Note: the PDK is modified. The flow below ran on ASAP7 with modified .lib files, in which the cells' delays, pin capacitances and power were randomly rescaled. The results are therefore not those of the original ASAP7. The other PDK files (.lef, .gds, wire RC) are unchanged.

==> src/rtl/fetch_ctrl.sv <==
// fetch_ctrl: owns the fetch PC, accepts icache hits into an in-order decode queue, handles redirects.
// Rev 1.0
`default_nettype none

module fetch_ctrl #(
    parameter int          DEPTH    = 4,
    parameter logic [63:0] RESET_PC = 64'h0
) (
    input  logic        clk,
    input  logic        rst_n,
    input  logic        fetch_en,
    output logic [63:0] pc,
    output logic        fetch_req,
    input  logic        inst_valid,
    input  logic        inst_compressed,
    input  logic [31:0] inst,
    input  logic        request,
    input  logic        redirect_valid,
    input  logic [63:0] redirect_pc,
    output logic        dec_valid,
    output logic [63:0] dec_pc,
    output logic [31:0] dec_inst,
    output logic        dec_compressed,
    input  logic        dec_ready,
    output logic [31:0] miss_cycles,
    output logic [31:0] inst_count
);

    localparam int            PW      = $clog2(DEPTH);
    localparam int            CW      = PW + 1;
    localparam logic [CW-1:0] DEPTH_C = CW'(DEPTH);

    typedef enum logic [1:0] {
        IDLE = 2'd0,
        RUN  = 2'd1,
        MISS = 2'd2
    } state_t;

    state_t          state;
    logic [PW-1:0]   head;
    logic [PW-1:0]   tail;
    logic [CW-1:0]   count;
    logic [63:0]     q_pc   [DEPTH];
    logic [31:0]     q_inst [DEPTH];
    logic            q_comp [DEPTH];
    logic            accept;
    logic            pop;
    logic            unused_redirect_lsb;

    assign unused_redirect_lsb = redirect_pc[0];

    // Full check uses the count at cycle start, so a same-cycle pop never frees a slot.
    assign fetch_req      = (state != IDLE) && (count < DEPTH_C);
    assign accept         = fetch_req && inst_valid && !redirect_valid;
    assign dec_valid      = (count != '0);
    assign pop            = dec_valid && dec_ready;
    assign dec_pc         = q_pc[head];
    assign dec_inst       = q_inst[head];
    assign dec_compressed = q_comp[head];

    always_ff @(posedge clk) begin
        if (accept) begin
            q_pc[tail]   <= pc;
            q_inst[tail] <= inst;
            q_comp[tail] <= inst_compressed;
        end
    end

    always_ff @(posedge clk or negedge rst_n) begin
        if (!rst_n) begin
            state       <= IDLE;
            pc          <= RESET_PC;
            head        <= '0;
            tail        <= '0;
            count       <= '0;
            miss_cycles <= '0;
            inst_count  <= '0;
        end else begin
            if (state == MISS && miss_cycles != '1) begin
                miss_cycles <= miss_cycles + 32'd1;
            end
            if (accept) begin
                inst_count <= inst_count + 32'd1;
            end

            if (redirect_valid) begin
                // Flush wins over any same-cycle push or pop.
                pc    <= {redirect_pc[63:1], 1'b0};
                head  <= '0;
                tail  <= '0;
                count <= '0;
                if (state != IDLE) begin
                    state <= RUN;
                end
            end else begin
                if (accept) begin
                    pc   <= pc + (inst_compressed ? 64'd2 : 64'd4);
                    tail <= tail + PW'(1);
                end
                if (pop) begin
                    head <= head + PW'(1);
                end
                count <= count + CW'(accept) - CW'(pop);

                case (state)
                    IDLE: begin
                        if (fetch_en) state <= RUN;
                    end
                    RUN: begin
                        if (!fetch_en)
                            state <= IDLE;
                        else if (fetch_req && !inst_valid && request)
                            state <= MISS;
                    end
                    MISS: begin
                        if (!fetch_en)
                            state <= IDLE;
                        else if (inst_valid || !request)
                            state <= RUN;
                    end
                    default: state <= IDLE;
                endcase
            end
        end
    end

endmodule

`default_nettype wire

==> config.mk <==
export PLATFORM = asap7
export DESIGN_NAME = fetch_ctrl
export DESIGN_NICKNAME = d
export VERILOG_FILES = /design/src/rtl/fetch_ctrl.sv
export SDC_FILE = /design/constraint.sdc
export NUM_CORES = 1
export LEC_CHECK = 0
export BUFFER_PORTS_ARGS = -buffer_cell BUFx2_ASAP7_75t_R
export CAP_MARGIN = 20
export CELL_PAD_IN_SITES_DETAIL_PLACEMENT = 1
export CELL_PAD_IN_SITES_GLOBAL_PLACEMENT = 1
export CORE_ASPECT_RATIO = 2
export CORE_MARGIN = 0.5
export CORE_UTILIZATION = 50
export CORNER = WC
export DETAILED_ROUTE_END_ITERATION = 6
export PLACE_DENSITY = 0.86
export SKIP_LAST_GASP = 1
export SLEW_MARGIN = 10
export SYNTH_ARGS = -nofsm -noshare
export SYNTH_HDL_FRONTEND = slang
export SYNTH_SLANG_ARGS = --single-unit
export TNS_END_PERCENT = 5
export WC_NLDM_LIB_FILES = /design/modified/asap7sc7p5t_AO_RVT_SS_nldm_211120.lib /design/modified/asap7sc7p5t_INVBUF_RVT_SS_nldm_220122.lib /design/modified/asap7sc7p5t_OA_RVT_SS_nldm_211120.lib /design/modified/asap7sc7p5t_SIMPLE_RVT_SS_nldm_211120.lib /design/modified/asap7sc7p5t_SEQ_RVT_SS_nldm_220123.lib
==> constraint.sdc <==
# times in ps, capacitances in fF
create_clock -name clk -period 1140 [get_ports clk]
set_input_delay 228 -clock clk [delete_from_list [all_inputs] [get_ports clk]]
set_output_delay 228 -clock clk [all_outputs]
set_load 5 [all_outputs]
==> asap7_excerpts/config.mk <==
# Excerpt of asap7/config.mk
# A value set with ?= is a default, which the design's own settings replace.
export DONT_USE_CELLS          = *x1p*_ASAP7* *xp*_ASAP7*
export DONT_USE_CELLS          += SDF* ICG*
export IO_PLACER_H             ?= M4
export IO_PLACER_V             ?= M5
export MIN_ROUTING_LAYER       ?= M2
export MIN_CLK_ROUTING_LAYER   ?= M4
export MAX_ROUTING_LAYER       ?= M7
==> asap7_excerpts/tech.lef <==
# Excerpt of asap7/lef/asap7_tech_1x_201209.lef
LAYER M2
  TYPE ROUTING ;
  DIRECTION HORIZONTAL ;
  WIDTH 0.018 ;
  PITCH 0.045 0.036 ;
END M2
LAYER M3
  TYPE ROUTING ;
  DIRECTION VERTICAL ;
  PITCH 0.036 ;
  WIDTH 0.018 ;
END M3
LAYER M4
  TYPE ROUTING ;
  DIRECTION HORIZONTAL ;
  PITCH 0.048 ;
  WIDTH 0.024 ;
END M4
LAYER M5
  TYPE ROUTING ;
  DIRECTION VERTICAL ;
  PITCH 0.048 ;
  WIDTH 0.024 ;
END M5
LAYER M6
  TYPE ROUTING ;
  DIRECTION HORIZONTAL ;
  PITCH 0.064 ;
  WIDTH 0.032 ;
END M6
LAYER M7
  TYPE ROUTING ;
  DIRECTION VERTICAL ;
  PITCH 0.064 ;
  WIDTH 0.032 ;
  TYPE ROUTING ;
  DIRECTION VERTICAL ;
END M7
# Excerpt of asap7/lef/asap7sc7p5t_28_R_1x_220121a.lef
SITE asap7sc7p5t
  CLASS CORE ;
  SIZE 0.054 BY 0.270 ;
END asap7sc7p5t
==> asap7_excerpts/setRC.tcl <==
# Excerpt of asap7/setRC.tcl
# Resistance in kohm and capacitance in fF, per um of wire. Final timing uses extracted values instead.
set_layer_rc -layer M2 -resistance 4.62311E-02 -capacitance 1.84542E-01
set_layer_rc -layer M3 -resistance 3.63251E-02 -capacitance 1.53955E-01
set_layer_rc -layer M4 -resistance 2.03083E-02 -capacitance 1.89434E-01
set_layer_rc -layer M5 -resistance 1.93005E-02 -capacitance 1.71593E-01
set_layer_rc -layer M6 -resistance 1.18619E-02 -capacitance 1.76146E-01
set_layer_rc -layer M7 -resistance 1.25311E-02 -capacitance 1.47030E-01
set_wire_rc -signal -resistance 3.23151E-02 -capacitance 1.73323E-01
set_wire_rc -clock -resistance 5.13971E-02 -capacitance 1.44549E-01
==> asap7_excerpts/modified/cells.lib <==
/* modified .lib: these are not the original PDK's values */
/* Excerpt of the modified library that the flow read. Cells: for some kinds of gate, the type with
   the most total area after synthesis of run 1. It also covers part of the worst setup path after
   layout of run 1. Delay tables are given for some arcs of that path, cut to the rows and columns
   near its slews and loads. Of an arc's conditions, only those that set its delay on the path are
   kept. Further tables are examples, with their first few index points only. Units and nominal
   conditions, the same in each file, are given once. Other cells, attributes and tables are
   omitted. */
/* /design/modified/asap7sc7p5t_AO_RVT_SS_nldm_211120.lib (modified) */
library (asap7sc7p5t_AO_RVT_SS_nldm_211120) {
  delay_model : table_lookup;
  capacitive_load_unit (1,ff);
  leakage_power_unit : "1pW";
  time_unit : "1ps";
  voltage_unit : "1V";
  nom_voltage : 0.63;
  lu_table_template (delay_template_7x7_x1) {
    variable_1 : input_net_transition;
    variable_2 : total_output_net_capacitance;
  }
  power_lut_template (power_template_7x7_x1) {
    variable_1 : input_transition_time;
    variable_2 : total_output_net_capacitance;
  }
  cell (AO21x1_ASAP7_75t_R) {
    area : 0.08748;
    leakage_power () {
      value : 1388.15;
    }
    pin (Y) {
      direction : output;
      function : "(A1 * A2) + (B)";
      timing () {
        related_pin : "A2";
        timing_sense : positive_unate;
        timing_type : combinational;
        cell_fall (delay_template_7x7_x1) {
          index_1 ("10, 20, 40");
          index_2 ("1.44, 2.88, 5.76");
          values ( \
            "30.6152, 37.6333, 50.4785", \
            "33.1759, 40.2122, 53.0611", \
            "38.2402, 45.2949, 58.0836" \
          );
        }
      }
      timing () {
        related_pin : "B";
        timing_sense : positive_unate;
        timing_type : combinational;
        when : "(!A1 * A2)";
        cell_fall (delay_template_7x7_x1) {
          index_1 ("40, 80");
          index_2 ("0.72, 1.44");
          values ( \
            "35.2506, 39.3762", \
            "41.2962, 45.7208" \
          );
        }
      }
      internal_power () {
        related_pin : "B";
        when : "(!A1 * !A2)";
        rise_power (power_template_7x7_x1) {
          index_1 ("5, 10, 20");
          index_2 ("0.72, 1.44");
          values ( \
            "0.0701823, 0.0724846", \
            "0.0681493, 0.0705407", \
            "0.0644116, 0.0665275" \
          );
        }
      }
    }
    pin (A1) {
      direction : input;
      capacitance : 0.391025;
    }
    pin (A2) {
      direction : input;
      capacitance : 0.401472;
    }
    pin (B) {
      direction : input;
      capacitance : 0.402147;
    }
  }
}
/* /design/modified/asap7sc7p5t_INVBUF_RVT_SS_nldm_220122.lib (modified) */
library (asap7sc7p5t_INVBUF_RVT_SS_nldm_211120) {
  lu_table_template (delay_template_7x7_x1) {
    variable_1 : input_net_transition;
    variable_2 : total_output_net_capacitance;
  }
  power_lut_template (power_template_7x7_x1) {
    variable_1 : input_transition_time;
    variable_2 : total_output_net_capacitance;
  }
  cell (BUFx2_ASAP7_75t_R) {
    area : 0.0729;
    leakage_power () {
      value : 1848.18;
    }
    pin (Y) {
      direction : output;
      function : "A";
      timing () {
        related_pin : "A";
        timing_sense : positive_unate;
        timing_type : combinational;
        cell_fall (delay_template_7x7_x1) {
          index_1 ("20, 40");
          index_2 ("1.44, 2.88, 5.76");
          values ( \
            "26.3667, 30.0856, 36.4058", \
            "31.9914, 35.7164, 42.0114" \
          );
        }
      }
      internal_power () {
        related_pin : "A";
        rise_power (power_template_7x7_x1) {
          index_1 ("5, 10, 20");
          index_2 ("1.44, 2.88");
          values ( \
            "0.123241, 0.128854", \
            "0.121537, 0.126962", \
            "0.117788, 0.122386" \
          );
        }
      }
    }
    pin (A) {
      direction : input;
      capacitance : 0.471045;
    }
  }
  cell (BUFx6f_ASAP7_75t_R) {
    area : 0.1458;
    pin (Y) {
      direction : output;
      function : "A";
      timing () {
        related_pin : "A";
        timing_sense : positive_unate;
        timing_type : combinational;
        cell_rise (delay_template_7x7_x1) {
          index_1 ("160, 320");
          index_2 ("46.08, 92.16, 184.32");
          values ( \
            "83.2904, 122.954, 202.297", \
            "98.1344, 137.746, 217.539" \
          );
        }
      }
    }
    pin (A) {
      direction : input;
      capacitance : 1.04089;
    }
  }
  cell (INVx1_ASAP7_75t_R) {
    area : 0.04374;
    leakage_power () {
      value : 763.731;
    }
    pin (Y) {
      direction : output;
      function : "!A";
      timing () {
        related_pin : "A";
        timing_sense : negative_unate;
        timing_type : combinational;
        cell_rise (delay_template_7x7_x1) {
          index_1 ("5, 10");
          index_2 ("0.72, 1.44, 2.88");
          values ( \
            "7.35266, 10.8212, 17.6702", \
            "8.66207, 12.1546, 19.0114" \
          );
        }
      }
    }
    pin (A) {
      direction : input;
      capacitance : 0.497739;
    }
  }
}
/* /design/modified/asap7sc7p5t_OA_RVT_SS_nldm_211120.lib (modified) */
library (asap7sc7p5t_OA_RVT_SS_nldm_211120) {
  lu_table_template (delay_template_7x7_x1) {
    variable_1 : input_net_transition;
    variable_2 : total_output_net_capacitance;
  }
  cell (OA21x2_ASAP7_75t_R) {
    area : 0.10206;
    leakage_power () {
      value : 2221.16;
    }
    pin (Y) {
      direction : output;
      function : "(A1 * B) + (A2 * B)";
      timing () {
        related_pin : "A1";
        timing_sense : positive_unate;
        timing_type : combinational;
        cell_rise (delay_template_7x7_x1) {
          index_1 ("5, 10, 20");
          index_2 ("1.44, 2.88");
          values ( \
            "31.7072, 37.7995", \
            "33.3148, 39.4155", \
            "36.9397, 43.0114" \
          );
        }
      }
    }
    pin (A1) {
      direction : input;
      capacitance : 0.441184;
    }
    pin (A2) {
      direction : input;
      capacitance : 0.466915;
    }
    pin (B) {
      direction : input;
      capacitance : 0.457183;
    }
  }
}
/* /design/modified/asap7sc7p5t_SIMPLE_RVT_SS_nldm_211120.lib (modified) */
library (asap7sc7p5t_SIMPLE_RVT_SS_nldm_211120) {
  lu_table_template (delay_template_7x7_x1) {
    variable_1 : input_net_transition;
    variable_2 : total_output_net_capacitance;
  }
  cell (AND2x2_ASAP7_75t_R) {
    area : 0.08748;
    leakage_power () {
      value : 1693.85;
    }
    pin (Y) {
      direction : output;
      function : "(A * B)";
      timing () {
        related_pin : "A";
        timing_sense : positive_unate;
        timing_type : combinational;
        cell_rise (delay_template_7x7_x1) {
          index_1 ("5, 10, 20");
          index_2 ("1.44, 2.88, 5.76");
          values ( \
            "22.382, 26.8698, 34.7742", \
            "23.5098, 27.9955, 35.9054", \
            "25.5819, 30.0535, 37.961" \
          );
        }
      }
    }
    pin (A) {
      direction : input;
      capacitance : 0.299822;
    }
    pin (B) {
      direction : input;
      capacitance : 0.32856;
    }
  }
  cell (FAx1_ASAP7_75t_R) {
    area : 0.20412;
    leakage_power () {
      value : 1781.92;
    }
    pin (CON) {
      direction : output;
      function : "(!A * !B) + (!A * !CI) + (!B * !CI)";
      timing () {
        related_pin : "A";
        timing_sense : negative_unate;
        timing_type : combinational;
        cell_rise (delay_template_7x7_x1) {
          index_1 ("5, 10");
          index_2 ("0.72, 1.44, 2.88");
          values ( \
            "24.6705, 32.5628, 48.2149", \
            "26.1116, 34.0281, 49.7176" \
          );
        }
      }
    }
    pin (SN) {
      direction : output;
      function : "(A * B * !CI) + (A * !B * CI) + (!A * B * CI) + (!A * !B * !CI)";
    }
    pin (A) {
      direction : input;
      capacitance : 1.47965;
    }
    pin (B) {
      direction : input;
      capacitance : 1.619;
    }
    pin (CI) {
      direction : input;
      capacitance : 1.22857;
    }
  }
  cell (NAND2x1_ASAP7_75t_R) {
    area : 0.08748;
    leakage_power () {
      value : 846.517;
    }
    pin (Y) {
      direction : output;
      function : "(!A) + (!B)";
      timing () {
        related_pin : "A";
        timing_sense : negative_unate;
        timing_type : combinational;
        cell_rise (delay_template_7x7_x1) {
          index_1 ("5, 10, 20");
          index_2 ("0.72, 1.44");
          values ( \
            "17.3606, 22.8654", \
            "19.2676, 24.8196", \
            "23.3705, 28.8889" \
          );
        }
      }
    }
    pin (A) {
      direction : input;
      capacitance : 0.767666;
    }
    pin (B) {
      direction : input;
      capacitance : 0.767289;
    }
  }
  cell (NOR2x1_ASAP7_75t_R) {
    area : 0.08748;
    leakage_power () {
      value : 1041.45;
    }
    pin (Y) {
      direction : output;
      function : "(!A * !B)";
      timing () {
        related_pin : "A";
        timing_sense : negative_unate;
        timing_type : combinational;
        cell_fall (delay_template_7x7_x1) {
          index_1 ("160, 320");
          index_2 ("0.72, 1.44");
          values ( \
            "53.0225, 63.1902", \
            "74.8423, 88.5925" \
          );
        }
      }
    }
    pin (A) {
      direction : input;
      capacitance : 0.68635;
    }
    pin (B) {
      direction : input;
      capacitance : 0.697627;
    }
  }
  cell (OR3x1_ASAP7_75t_R) {
    area : 0.08748;
    leakage_power () {
      value : 985.427;
    }
    pin (Y) {
      direction : output;
      function : "(A) + (B) + (C)";
      timing () {
        related_pin : "A";
        timing_sense : positive_unate;
        timing_type : combinational;
        cell_rise (delay_template_7x7_x1) {
          index_1 ("5, 10");
          index_2 ("0.72, 1.44, 2.88");
          values ( \
            "15.4006, 19.3022, 26.7783", \
            "16.7968, 20.7175, 28.2289" \
          );
        }
      }
    }
    pin (A) {
      direction : input;
      capacitance : 0.505245;
    }
    pin (B) {
      direction : input;
      capacitance : 0.470031;
    }
    pin (C) {
      direction : input;
      capacitance : 0.47051;
    }
  }
  cell (TIEHIx1_ASAP7_75t_R) {
    area : 0.04374;
    leakage_power () {
      value : 0.835105;
    }
    pin (H) {
      direction : output;
      function : "1";
    }
  }
  cell (XNOR2x2_ASAP7_75t_R) {
    area : 0.16038;
    leakage_power () {
      value : 3542.36;
    }
    pin (Y) {
      direction : output;
      function : "(A * B) + (!A * !B)";
      timing () {
        related_pin : "A";
        timing_sense : positive_unate;
        timing_type : combinational;
        when : "B";
        cell_rise (delay_template_7x7_x1) {
          index_1 ("5, 10");
          index_2 ("1.44, 2.88, 5.76");
          values ( \
            "21.2691, 25.1943, 31.9764", \
            "22.1518, 26.0784, 32.8611" \
          );
        }
      }
    }
    pin (A) {
      direction : input;
      capacitance : 0.694687;
    }
    pin (B) {
      direction : input;
      capacitance : 0.661269;
    }
  }
}
/* /design/modified/asap7sc7p5t_SEQ_RVT_SS_nldm_220123.lib (modified) */
library (asap7sc7p5t_SEQ_RVT_SS_nldm_220123) {
  lu_table_template (delay_template_7x7) {
    variable_1 : input_net_transition;
    variable_2 : total_output_net_capacitance;
  }
  power_lut_template (passive_power_template_7x1) {
    variable_1 : input_transition_time;
  }
  cell (DFFASRHQNx1_ASAP7_75t_R) {
    area : 0.37908;
    pin (QN) {
      direction : output;
      function : "IQN";
      timing () {
        related_pin : "CLK";
        timing_sense : non_unate;
        timing_type : rising_edge;
        cell_rise (delay_template_7x7) {
          index_1 ("10, 20, 40");
          index_2 ("2.88, 5.76, 11.52");
          values ( \
            "96.8997, 118.767, 156.787", \
            "100.553, 122.421, 160.437", \
            "107.334, 129.209, 167.286" \
          );
        }
      }
    }
    pin (CLK) {
      direction : input;
      capacitance : 0.390584;
    }
    pin (D) {
      direction : input;
      capacitance : 0.47503;
    }
    pin (RESETN) {
      direction : input;
      capacitance : 0.633622;
    }
    pin (SETN) {
      direction : input;
      capacitance : 0.923769;
    }
    ff (IQN,IQNN) {
      clear : "!SETN";
      clocked_on : "CLK";
      next_state : "!D";
      preset : "!RESETN";
    }
  }
  cell (DFFHQNx1_ASAP7_75t_R) {
    area : 0.2916;
    leakage_power () {
      value : 1668.57;
    }
    pin (QN) {
      direction : output;
      function : "IQN";
    }
    pin (CLK) {
      direction : input;
      capacitance : 0.401974;
      internal_power () {
        when : "(!D * !QN)";
        fall_power (passive_power_template_7x1) {
          index_1 ("5, 10");
          values ( \
            "0.356529, 0.354867" \
          );
        }
      }
    }
    pin (D) {
      direction : input;
      capacitance : 0.472253;
    }
    ff (IQN,IQNN) {
      clocked_on : "CLK";
      next_state : "!D";
    }
  }
}
# results with the modified .lib
# Word level (Yosys, flattened, before mapping)
# Memory sizes are Yosys's and may differ from the RTL's.
# Index checks and enable logic that the tools add are counted.
[word_totals]
reg_bits = 137
latchBits = 0
ramBits = 388
romBits = 0
input_bits = 104
out_inout_bits = 227
wordCells = 60
memories = 3
[memory_table]
columns = ["memory", "depth", "word_bits", "rd", "rd_clocked_by_memory_dff", "write_ports", "line_no", "rtl"]
rows = [
  ["q_pc", 4, 64, 1, 0, 1, "43", "logic [63:0] q_pc [DEPTH];"],
  ["q_inst", 4, 32, 1, 0, 1, "44", "logic [31:0] q_inst [DEPTH];"],
  ["q_comp", 4, 1, 1, 0, 1, "45", "logic q_comp [DEPTH];"],
]
[op_classes]
addsub = 7
multipliers = 0
div = 0
magnitude_cmp = 1
eq_ne = 7
shift = 0
muxes = 18
n_bitwise = 0
n_reduce_logical = 17
[op_table]
columns = ["cell", "count"]
rows = [
  ["64-bit 2-to-1 mux", 2],
  ["32-bit by 1-bit adder with 32-bit output (second input constant)", 2],
  ["64-bit by 3-bit adder with 64-bit output", 1],
  ["32-bit != test (second input constant)", 1],
  ["2-bit 2-to-1 mux", 11],
  ["1-bit logical AND", 7],
  ["3-bit 2-to-1 mux", 2],
  ["2-bit one-hot mux with 3 select lines", 1],
  ["2-bit nonzero test", 3],
  ["2-bit by 1-bit adder with 2-bit output (second input constant)", 2],
  ["4-bit by 3-bit != test with 1-bit output (second input constant)", 1],
  ["4-bit != test (second input constant)", 1],
  ["4-bit AND reduction", 1],
  ["3-bit by 1-bit adder with 3-bit output", 1],
  ["1-bit zero test", 3],
  ["3-bit less-than comparator (second input constant)", 1],
  ["3-bit != test (second input constant)", 1],
  ["3-bit nonzero test", 1],
  ["3-bit by 1-bit subtractor with 3-bit output", 1],
  ["2-bit by 1-bit equality test with 1-bit output (second input constant)", 1],
  ["2-bit equality test (second input constant)", 1],
  ["2-bit zero test", 1],
  ["1-bit 2-to-1 mux", 2],
  ["2-bit by 1-bit != test with 1-bit output (second input constant)", 1],
  ["1-bit logical OR", 1],
]

# Longest topological paths before layout
# Gate-level depths: netlist of run 1.
[depth]
depth_word = 8
depth_mapped = 10
mapped_depth_nobuf = 8

# Worst setup path before layout of run 1
# Ideal clock, no wire load.
[synth_timing]
path_type = "input port to flip-flop"
startpoint = "input inst_valid"
endpoint = "register inst_count[28]"
setup_time_ps = 32.2
arrival_ps = 551.1
t_required_ps = 1107.8
path_slack_ps = 556.7
cell_stages = 8
n_path_buf = 2
path_cell_list = "NAND2x1 > OR5x1 > OR4x1 > BUFx2 > OR5x1 > BUFx2 > OR4x1 > XNOR2x2"
[synth_via]
elab_chain_len = 2
[synth_rtl]
columns = ["element", "line_no", "rtl"]
rows = [
  ["from (decl)", "14", "input logic inst_valid,"],
  ["1-bit logical AND (2 in series)", "54", "assign accept = fetch_req && inst_valid && !redirect_valid;"],
  ["to (signal assigned)", "83", "inst_count <= inst_count + 32'd1;"],
  ["to (decl)", "26", "output logic [31:0] inst_count"],
]
# No other way between the ends.
# A chain may end at the register's enable or synchronous reset.

# Worst setup path after layout of run 1
[layout_timing]
startpoint = "register head[0]"
endpoint = "output dec_pc[49]"
[layout_via]
elab_chain_len = 1
[layout_rtl]
columns = ["element", "line_no", "rtl"]
rows = [
  ["from (decl)", "40", "logic [PW-1:0] head;"],
  ["from (signal assigned)", "101", "head <= head + PW'(1);"],
  ["memory read 4 x 64 bit", "n/a", ""],
  ["to (decl)", "21", "output logic [63:0] dec_pc,"],
]
# No other way between the ends.

# Cells and area after synthesis of run 1, for the excerpt's cell types
[synth_cell_usage]
columns = ["cell_type", "count", "area_um2"]
rows = [
  ["DFFHQNx1", 384, 111.974],
  ["DFFASRHQNx1", 136, 51.555],
  ["BUFx2", 463, 33.753],
  ["AO21x1", 385, 33.680],
  ["NAND2x1", 363, 31.755],
  ["OA21x2", 265, 27.046],
  ["NOR2x1", 178, 15.571],
  ["INVx1", 338, 14.784],
  ["XNOR2x2", 76, 12.189],
  ["AND2x2", 116, 10.148],
  ["OR3x1", 82, 7.173],
  ["FAx1", 1, 0.204],
  ["TIEHIx1", 1, 0.044],
  ["other types (23)", 312, 34.977],
  ["total", 3100, 384.854],
]

# Worst setup path after layout of run 1, arc by arc
# With extracted wires. A load is pins plus wire; the timer also models wire resistance, so a delay can differ from the table's value at that load.
[layout_launch]
path_type = "flip-flop to output port"
launch_clock_arrival_ps = 111.8
[layout_path_arcs]
columns = ["cell_type", "pins", "edges", "wire_delay_in_ps", "in_slew_ps", "fanout", "output_load_fF", "arc_delay_ps", "t_out_ps"]
rows = [
  ["DFFASRHQNx1", "CLK to QN", "rise to rise", 0.0, 21.1, 13, 11.11, 157.6, 269.4],
  ["BUFx6f", "A to Y", "rise to rise", 1.0, 176.3, 96, 67.24, 65.8, 336.1],
  ["NOR2x1", "A to Y", "rise to fall", 79.7, 274.6, 1, 0.55, 65.6, 481.4],
  ["AO21x1", "B to Y", "fall to fall", 0.0, 67.1, 1, 0.68, 39.1, 520.5],
  ["AO21x1", "A2 to Y", "fall to fall", 0.1, 18.8, 1, 1.78, 34.4, 555.0],
  ["BUFx2", "A to Y", "fall to fall", 0.3, 24.5, 1, 5.24, 36.2, 591.5],
]
[layout_path_end]
arrival_ps = 592.1
t_required_ps = 912.0
path_slack_ps = 319.9

# results with the modified .lib
==> results of run 1 <==
-- routing by layer --
layer,global-route usage,vias to the layer above
M5,0.0150,0
M6,0,0
M2,0.285,14200
M4,0.0285,126
M7,0,-
M1,-,9718
M3,0.228,1367
-- layout by cell type, fill, tap and decap left out, types with 20 or more instances in the layout --
master / netlist / routed
OA21x2: 265 / 265
OR3x1: 82 / 82
NAND2x1: 363 / 363
OR5x1: 26 / 26
AND3x1: 20 / 20
BUFx16f: 0 / 24
OA211x2: 100 / 100
AO21x1: 385 / 385
BUFx2: 463 / 329
DFFASRHQNx1: 136 / 136
AND2x2: 116 / 116
XNOR2x2: 76 / 76
OAI21x1: 32 / 32
INVx1: 338 / 336
TIEHIx1: 1 / 136
OR2x2: 28 / 28
DFFHQNx1: 384 / 384
NOR2x1: 178 / 178
OR4x1: 67 / 67
-- worst max path at each step --
stage,from,end,slack (ps),depth (start not counted)
global route,head[0]$_DFFE_PN0P_,dec_pc[49],304,5
finish,head[0]$_DFFE_PN0P_,dec_pc[49],320,5
CTS,head[0]$_DFFE_PN0P_,dec_pc[34],346,5
global placement,inst_valid,q_pc[3][39]$_DFFE_PP_,427,6
detailed placement,inst_valid,q_pc[3][39]$_DFFE_PP_,426,6
floorplan,inst_valid,inst_count[28]$_DFFE_PN0P_,557,8
-- stage by stage --
step / setup slack [ps] / area (um2) / power, mW
floorplan: 557 / 391 / 1.08
global placement: 427 / 392 / 1.10
detailed placement: 426 / 392 / 1.11
CTS: 346 / 404 / 1.38
global route: 304 / 404 / 1.42
finish: 320 / 404 / 1.37
-- power groups by stage --
| stage | logic (mW) | clock network [mW] | registers (mW) |
|---|---|---|---|
| final | 0.578 | 0.270 | 0.520 |
| after global routing | 0.609 | 0.286 | 0.527 |
| after CTS | 0.582 | 0.274 | 0.521 |
| after detailed placement | 0.579 | 0 | 0.529 |
| after global placement | 0.570 | 0 | 0.526 |
| after floorplan | 0.557 | 0 | 0.518 |
-- area by class of cell --
cell class | count | area (um2) | share of cell area
clock inverters | 13 | 2.16 | 0.00534
inverters | 338 | 14.8 | 0.0367
repair buffers | 351 | 26.7 | 0.0660
clock buffers | 36 | 9.75 | 0.0242
flip-flops and latches | 520 | 164 | 0.405
tie cells | 138 | 6.04 | 0.0149
well taps | 290 | 8.46 | 0.0209
multi-input cells | 1773 | 172 | 0.427
-- worst reg2reg max path, delay by kind of cell, from the launching register on --
kind / cells / stage delay (ps)
AND/OR/NAND/NOR: 4 / 353
flip-flops: 1 / 120
buffers and inverters: 1 / 64
AO/OA/AOI/OAI: 1 / 45
-- logic make-up after synthesis --
family,count (synthesis)
XOR/XNOR,78
other,2
flip-flops,520
buffers and inverters,805
AND/OR/NAND/NOR,891
adder cells (fa/ha/maj),2
AO/OA/AOI/OAI,802
-- flip-flops by register name (all words and copies together) (netlist names) --
signal / count
count: 3
inst_count: 32
q_inst: 128
pc: 63
state: 2
miss_cycles: 32
head: 2
tail: 2
q_comp: 4
q_pc: 252
==> impl_metrics.toml, run 1 <==
[run_status]
status = "completed"

[clock_tree]
cts_buffers = 27
postCtsSetupBuffers = 0
cts_buffer_depth = 3
clk_latency_ps = 112
cts_resized = 0
cts_tree = "done"
ctsRootBufferMaster = "BUFx8"
hold_buffers = 0
htreeDepth = 1
cts_sinks = 520
path_clk_slew_ps = 21

[power_and_ir_drop]
p_sw_uw = 521
p_sw_frac = 0.381
p_int_uw = 843
power_leakage_nw = 3720
power.density_nw_per_um2 = 3390
clockPowerShare = 0.197
vdd_drop_max_v = 0.00119
p_comb_frac = 0.423
p_seq_frac = 0.380

[sta]
max-slew-margin-rel = 0.130
worstMarginPinSlew_ps = 279
fin_crit_sh = 0.719
setup_viol = 0
fin_crit_ps = 820
fin_tns_setup_ps = 0
whs_ps = 81.9
rsz0062_at_grt = "false"
finalHoldViolCount = 0
slew_viol_final = 0
max_freq_ghz = 1.22
finalClockSkew_ps = 14.1

[yosys]
yosys_warnings = 1
synth_area_leaders = "DFFHQNx1 29%, DFFASRHQNx1 13%, BUFx2 8.8%"
synth-seq-area-share = 0.425
avgSynthCellArea_um2 = 0.124
synthSimpleGateAreaFrac = 0.209
synth_compound_area_frac = 0.206
synth_fa_ha_area_frac = 0.000871
synthCells = 3100
synthFlopType = "DFFHQNx1"
synth_xor_area_frac = 0.0326
yosys.area.top_type = "DFFHQNx1"
syn_area_um2 = 385
yosysMostFrequentCell = "BUFx2"
ys_async_sr_fraction = 0.262
yosys.area.top_type_share = 0.291
ys_types = 36
synth_common_cells = "463 x BUFx2, 385 x AO21x1, 384 x DFFHQNx1"
synth_comb_area_leader = "simple AND/OR/NAND/NOR gates"
synth-seq-cells = 520

[critical_path]
rr_worst_depth = 6
r2r_end = "q_pc[3][44]$_DFFE_PP_"
critical_path.max_fanout = 96
worstReg2RegStart = "state[1]$_DFFE_PN0P_"
path_cells = "BUFx6f > NOR2x1 > AO21x1 > AO21x1 > BUFx2"
crit_family = "flip-flops"
cp.required_ps = 912
critPathKind = "flip-flop to output port"
arrival_ps = 592
critical_path.endpoint_type = "output port"
crit_slowest_cell = "DFFASRHQNx1"
path_buf_inv = 2
ff2ff_setup_slack_ps = 531
cpPeakStageDelay_ps = 158
crit_path_start_kind = "flip-flop"
crit_top_cell = "AO21x1"

[placed_design]
hpwl_um = 5320
io_buffer_count = 327
place_inst = 3410
place.gp.congestion = 0.550

[die]
die_w_um = 20.6
fp-row-count = 145
initial_core_util = 0.503
dieArea_um2 = 830
core_um2 = 765
die_y_um = 40.2
pin_count = 331

[global_routing]
grt_pass1_wl_um = 12500
grt_max_degree = 113
grt.overflow.total = 0
grtUsageTotal = 0.114
grt_pass1_vias = 24200

[drt]
via_per_inst = 7.35
final_antenna_net_count = 0
top_layer_used = "M5"
first_iter_violations = 404
wl_per_cell_um = 2.31
dr.pass1.iters = 4
m3_length_um = 3810
routed_wl_um = 8000
wl_m4_um = 906
num_vias = 25400
wl_m2_um = 3160
drc = 0

[finish]
n_antenna_cell = 0
final_util = 0.528
syn_to_final_growth_pct = 4.91
nNetsFinal = 3254
fillCellCount = 5266
drive_above_1_share = 0.313
final_cells = 3459

[hold_path]
hold-path-cell-count = 1
hold_end = "miss_cycles[31]$_DFFE_PN0P_"
min_path_type = "flip-flop to flip-flop"
worstHoldStart = "miss_cycles[31]$_DFFE_PN0P_"

[job]
cap_violations = 0
Power figures use the tool's default switching activity.
==> run 2: changes to the inputs <==
Settings changed: CORE_UTILIZATION 50 to 47, PLACE_DENSITY 0.86 to 0.81.
Clock period 1140 ps to 836 ps, I/O delays scaled along.
# results with the modified .lib
==> run 2 against run 1 <==
Effect of this change:
- flip-flop and latch count unchanged
- combinational power rose by 39%
- largest cell class unchanged
- setup slack worse by 190 ps
- clock power increased by 37%
- hold slack worse by 11 ps
- first-iteration DRC count grew 23%
- final area up 0.49%
==> impl_metrics.toml, run 2 (synthesis gave the netlist of run 1 again) <==
[finish]
top_register = "q_pc"
drive_above_1_share = 0.317
reg_top3 = "q_pc x252, q_inst x128, pc x63"
regArea_um2 = 164
final_util = 0.501
multi_input_area_um2 = 172
largest_reg_flops = 252
mostFrequentLayoutCells = "385 x AO21x1, 384 x DFFHQNx1, 363 x NAND2x1, 336 x INVx1, 334 x BUFx2"
layout_commonest_cell = "AO21x1"
syn_to_final_growth_pct = 5.43
n_antenna_cell = 0
nNetsFinal = 3272
fillCellCount = 5463

[critical_path]
critPathKind = "flip-flop to output port"
critical_path.endpoint_type = "output port"
crit_family = "buffers and inverters"
critical_path.max_fanout = 68
cpPeakStageDelay_ps = 121
path_buf_inv = 3
crit_slowest_cell = "DFFASRHQNx1"
crit_path_start_kind = "flip-flop"
arrival_ps = 535
path_cells = "BUFx6f > BUFx24 > NAND2x1 > OA211x2 > AO21x1 > BUFx2"
cp.required_ps = 669

[sta]
fin_tns_setup_ps = 0
fin_crit_ps = 703
finalHoldViolCount = 0
slew_viol_final = 0
worstMarginPinSlew_ps = 253
setup_viol = 0
layout_setup_ws_ps = 133
max_freq_ghz = 1.42
rsz0062_at_grt = "false"
finalClockSkew_ps = 14.1
max-slew-margin-rel = 0.210
fin_crit_sh = 0.840

[drt]
final_antenna_net_count = 0
dr.pass1.iters = 4
routed_wl_um = 9090
via_per_inst = 7.36
num_vias = 25700
drc = 0
first_iter_violations = 496
wl_per_cell_um = 2.61

[power_and_ir_drop]
power_leakage_nw = 3790
vdd_drop_max_v = 0.00193
power.density_nw_per_um2 = 4640

[global_routing]
grtUsageTotal = 0.122
grt_pass1_vias = 25500
grt.overflow.total = 0
grt_max_degree = 113
grt_pass1_wl_um = 13800

[clock_tree]
postCtsSetupBuffers = 0
path_clk_slew_ps = 20
cts_tree = "done"
ctsRootBufferMaster = "BUFx8"
cts_resized = 0
cts_sinks = 520
cts_buffer_depth = 3
hold_buffers = 0
clk_latency_ps = 113
htreeDepth = 1
cts_buffers = 27

[placed_design]
pre_cts_ws_ps = 224
place.gp.congestion = 0.581
hpwl_um = 6460
io_buffer_count = 327

[die]
die_w_um = 21.2
core_um2 = 810
fp-row-count = 149
dieArea_um2 = 881
initial_core_util = 0.475
pin_count = 331
die_y_um = 41.5

[hold_path]
min_path_type = "input pin to async pin"

[run_status]
status = "completed"

[job]
cap_violations = 0
-- run 2: layout make-up --
cell class / instances / share of cell area
Clock buffer: 42 / 0.0252
Clock inverter: 8 / 0.00259
Inverter: 338 / 0.0365
Multi-Input combinational cell: 1773 / 0.425
Sequential cell: 520 / 0.403
Tap cell: 298 / 0.0214
Tie cell: 138 / 0.0149
Timing Repair Buffer: 369 / 0.0716
-- run 2: worst paths after layout --
path / depth (start not counted) / start / to / slack, ps
hold / removal: 1 / rst_n / miss_cycles[14]$_DFFE_PN0P_ / 71
setup reg to reg: 6 / miss_cycles[14]$_DFFE_PN0P_ / miss_cycles[28]$_DFFE_PN0P_ / 258
hold reg to reg: 1 / miss_cycles[29]$_DFFE_PN0P_ / miss_cycles[29]$_DFFE_PN0P_ / 84
min in group clk: 3 / redirect_pc[48] / pc[48]$_DFFE_PN0P_ / 74
setup / recovery: 6 / head[0]$_DFFE_PN0P_ / dec_pc[13] / 133
max in group asynchronous: 2 / rst_n / pc[34]$_DFFE_PN0P_ / 574
-- run 2: report_power, final --
part           leakage [nW]  total [mW]  switching [mW]  internal [mW]
clock                   228       0.369           0.188          0.181
combinational          2750       0.801           0.444          0.354
sequential              809       0.711          0.0891          0.621
total                  3790        1.88           0.722           1.16
-- run 2: worst reg2reg max path, stage delays in order, from the launching register on --
cell and delay [ps]:
DFFASRHQNx1 122, OR5x1 73, OR3x1 49, OR5x1 74, NAND2x1 112, NOR2x1 79, XNOR2x2 38
-- run 2: routing by layer --
layer	global-route usage	wire (um)	part of all wire
M2	0.239	2990	0.33
M3	0.285	4990	0.55
M4	0.0400	892	0.098
M5	0.0211	208	0.023
M6	0	0	0
M7	0	0	0
-- run 2: metrics by stage --
stage          std cells  power [mW]  hold slack, ps  instance area (um2)
2_1_floorplan       3236        1.47            77.9                  391
3_3_place_gp        3433        1.50            81.7                  394
3_5_place_dp        3433        1.52            83.3                  394
4_1_cts             3483        1.89            66.0                  405
5_1_grt             3486        1.95            65.5                  406
6_report            3486        1.88            70.9                  406
==> run 3: changes to the inputs <==
Settings changed: CORE_UTILIZATION 47 to 42, PLACE_DENSITY 0.81 to 0.77.
Clock period 836 ps to 610 ps, I/O delays scaled along.
# results with the modified .lib
==> run 3 against run 2 <==
Effect of this change:
- sequential power is 36% higher
- global-route usage is 2.3 points lower
- combinational power is 36% higher
- clock power is 75% higher
- setup slack worse by 110 ps
- power is 44% higher
- routed wire length is 9.3% lower
- die area is 11% higher
==> impl_metrics.toml, run 3 (synthesis gave the netlist of run 1 again) <==
[drt]
num_vias = 25300
wl_per_cell_um = 2.35
routed_wl_um = 8240
dr.pass1.iters = 4
first_iter_violations = 454
drc = 0
final_antenna_net_count = 0
via_per_inst = 7.21

[critical_path]
critPathKind = "flip-flop to output port"
critical_path.endpoint_type = "output port"
arrival_ps = 467
cp.required_ps = 488
critical_path.max_fanout = 48
crit_path_start_kind = "flip-flop"

[clock_tree]
cts_tree = "done"
cts_buffer_depth = 3
htreeDepth = 1
postCtsSetupBuffers = 0
cts_sinks = 520
path_clk_slew_ps = 18
cts_buffers = 27
clk_latency_ps = 92
ctsRootBufferMaster = "BUFx16f"

[die]
fp-row-count = 158
dieArea_um2 = 981
pin_count = 331
die_w_um = 22.4
core_um2 = 910
initial_core_util = 0.423
die_y_um = 43.8

[global_routing]
grtUsagem3 = 0.190
grtUsagem4 = 0.0285
grt_pass1_wl_um = 12700
m2_usage = 0.252
grt_pass1_vias = 23800
grt_max_degree = 98
grtUsageTotal = 0.0987
top_usage_layer = "M2"
grt.overflow.total = 0

[sta]
worstMarginPinSlew_ps = 186
rsz0062_at_grt = "false"
fin_crit_ps = 589
finalClockSkew_ps = 11.2
fin_crit_sh = 0.965
setup_viol = 0
fin_tns_setup_ps = 0
max-slew-margin-rel = 0.419
slew_viol_final = 0
max_freq_ghz = 1.70
finalHoldViolCount = 0

[run_status]
status = "completed"

[placed_design]
place_inst = 3460
place.gp.congestion = 0.537
placed_area_um2 = 395
hpwl_um = 5630
io_buffer_count = 327

[finish]
top_register = "q_pc"
reg_top3 = "q_pc x252, q_inst x128, pc x63"
mostFrequentLayoutCells = "385 x AO21x1, 384 x DFFHQNx1, 363 x NAND2x1, 336 x INVx1, 328 x BUFx2"
n_antenna_cell = 0
largest_reg_flops = 252
final_cells = 3510
nNetsFinal = 3278
drive_above_1_share = 0.319
post-route-cell-area_um2 = 411
fillCellCount = 5772
syn_to_final_growth_pct = 6.91
layout_commonest_cell = "AO21x1"

[hold_path]
min_path_type = "input pin to async pin"

[job]
cap_violations = 0

[power_and_ir_drop]
power.density_nw_per_um2 = 6560
vdd_drop_max_v = 0.00466
power_leakage_nw = 3900
==> run 3: layer usage <==
layer | wire length, um | share of wire
M2 | 3480 | 0.42
M5 | 121 | 0.015
M6 | 0 | 0
M7 | 0 | 0
M3 | 3790 | 0.46
M4 | 851 | 0.10
==> run 3: layout make-up <==
cell class / count / area (um2) / share of cell area
clock inverter: 11 / 1.69 / 0.00411
inverter: 338 / 14.8 / 0.0360
timing repair buffer: 375 / 29.4 / 0.0715
tap: 316 / 9.21 / 0.0224
sequential: 520 / 164 / 0.397
multi-input combinational: 1773 / 172 / 0.419
clock buffer: 39 / 14.4 / 0.0350
tie: 138 / 6.04 / 0.0147
==> run 3: worst paths after layout <==
check	from	endpoint	slack (ps)	cells past startpoint
worst max-delay path	head[0]$_DFFE_PN0P_	dec_inst[20]	21	6
worst min-delay path	rst_n	miss_cycles[11]$_DFFE_PN0P_	48	1
worst max register to register	miss_cycles[14]$_DFFE_PN0P_	miss_cycles[10]$_DFFE_PN0P_	78	7
worst min register to register	miss_cycles[29]$_DFFE_PN0P_	miss_cycles[29]$_DFFE_PN0P_	84	1
max in group asynchronous	rst_n	pc[37]$_DFFE_PN0P_	397	2
min in group clk	redirect_pc[20]	pc[20]$_DFFE_PN0P_	49	2
==> run 3: critical path: stages, from the launching register on <==
cell,delay (ps)
DFFASRHQNx1,83
BUFx6f,37
BUFx3,79
NAND2x1,29
OA211x2,60
AO21x1,33
BUFx2,34
==> run 3: power by group <==
group	internal (mW)	switching (mW)	total, mW
Combinational	0.483	0.600	1.09
Clock	0.381	0.265	0.646
Sequential	0.851	0.117	0.969
Total	1.71	0.982	2.70
==> run 3: through the flow <==
step	hold WS (ps)	total power, mW	setup slack [ps]	utilization
after floorplan	77.9	2.01	122	-
after global routing	42.8	2.80	1.32	0.452
after global placement	81.0	2.06	82.3	0.434
after detailed placement	82.2	2.07	80.4	0.434
after CTS	42.5	2.72	5.18	0.452
final	47.6	2.70	21.2	0.452
==> run 3: timing repair <==
item,in CTS,in global routing
gates resized for setup,0,1
setup endpoints to repair,0,14
hold buffers,0,0
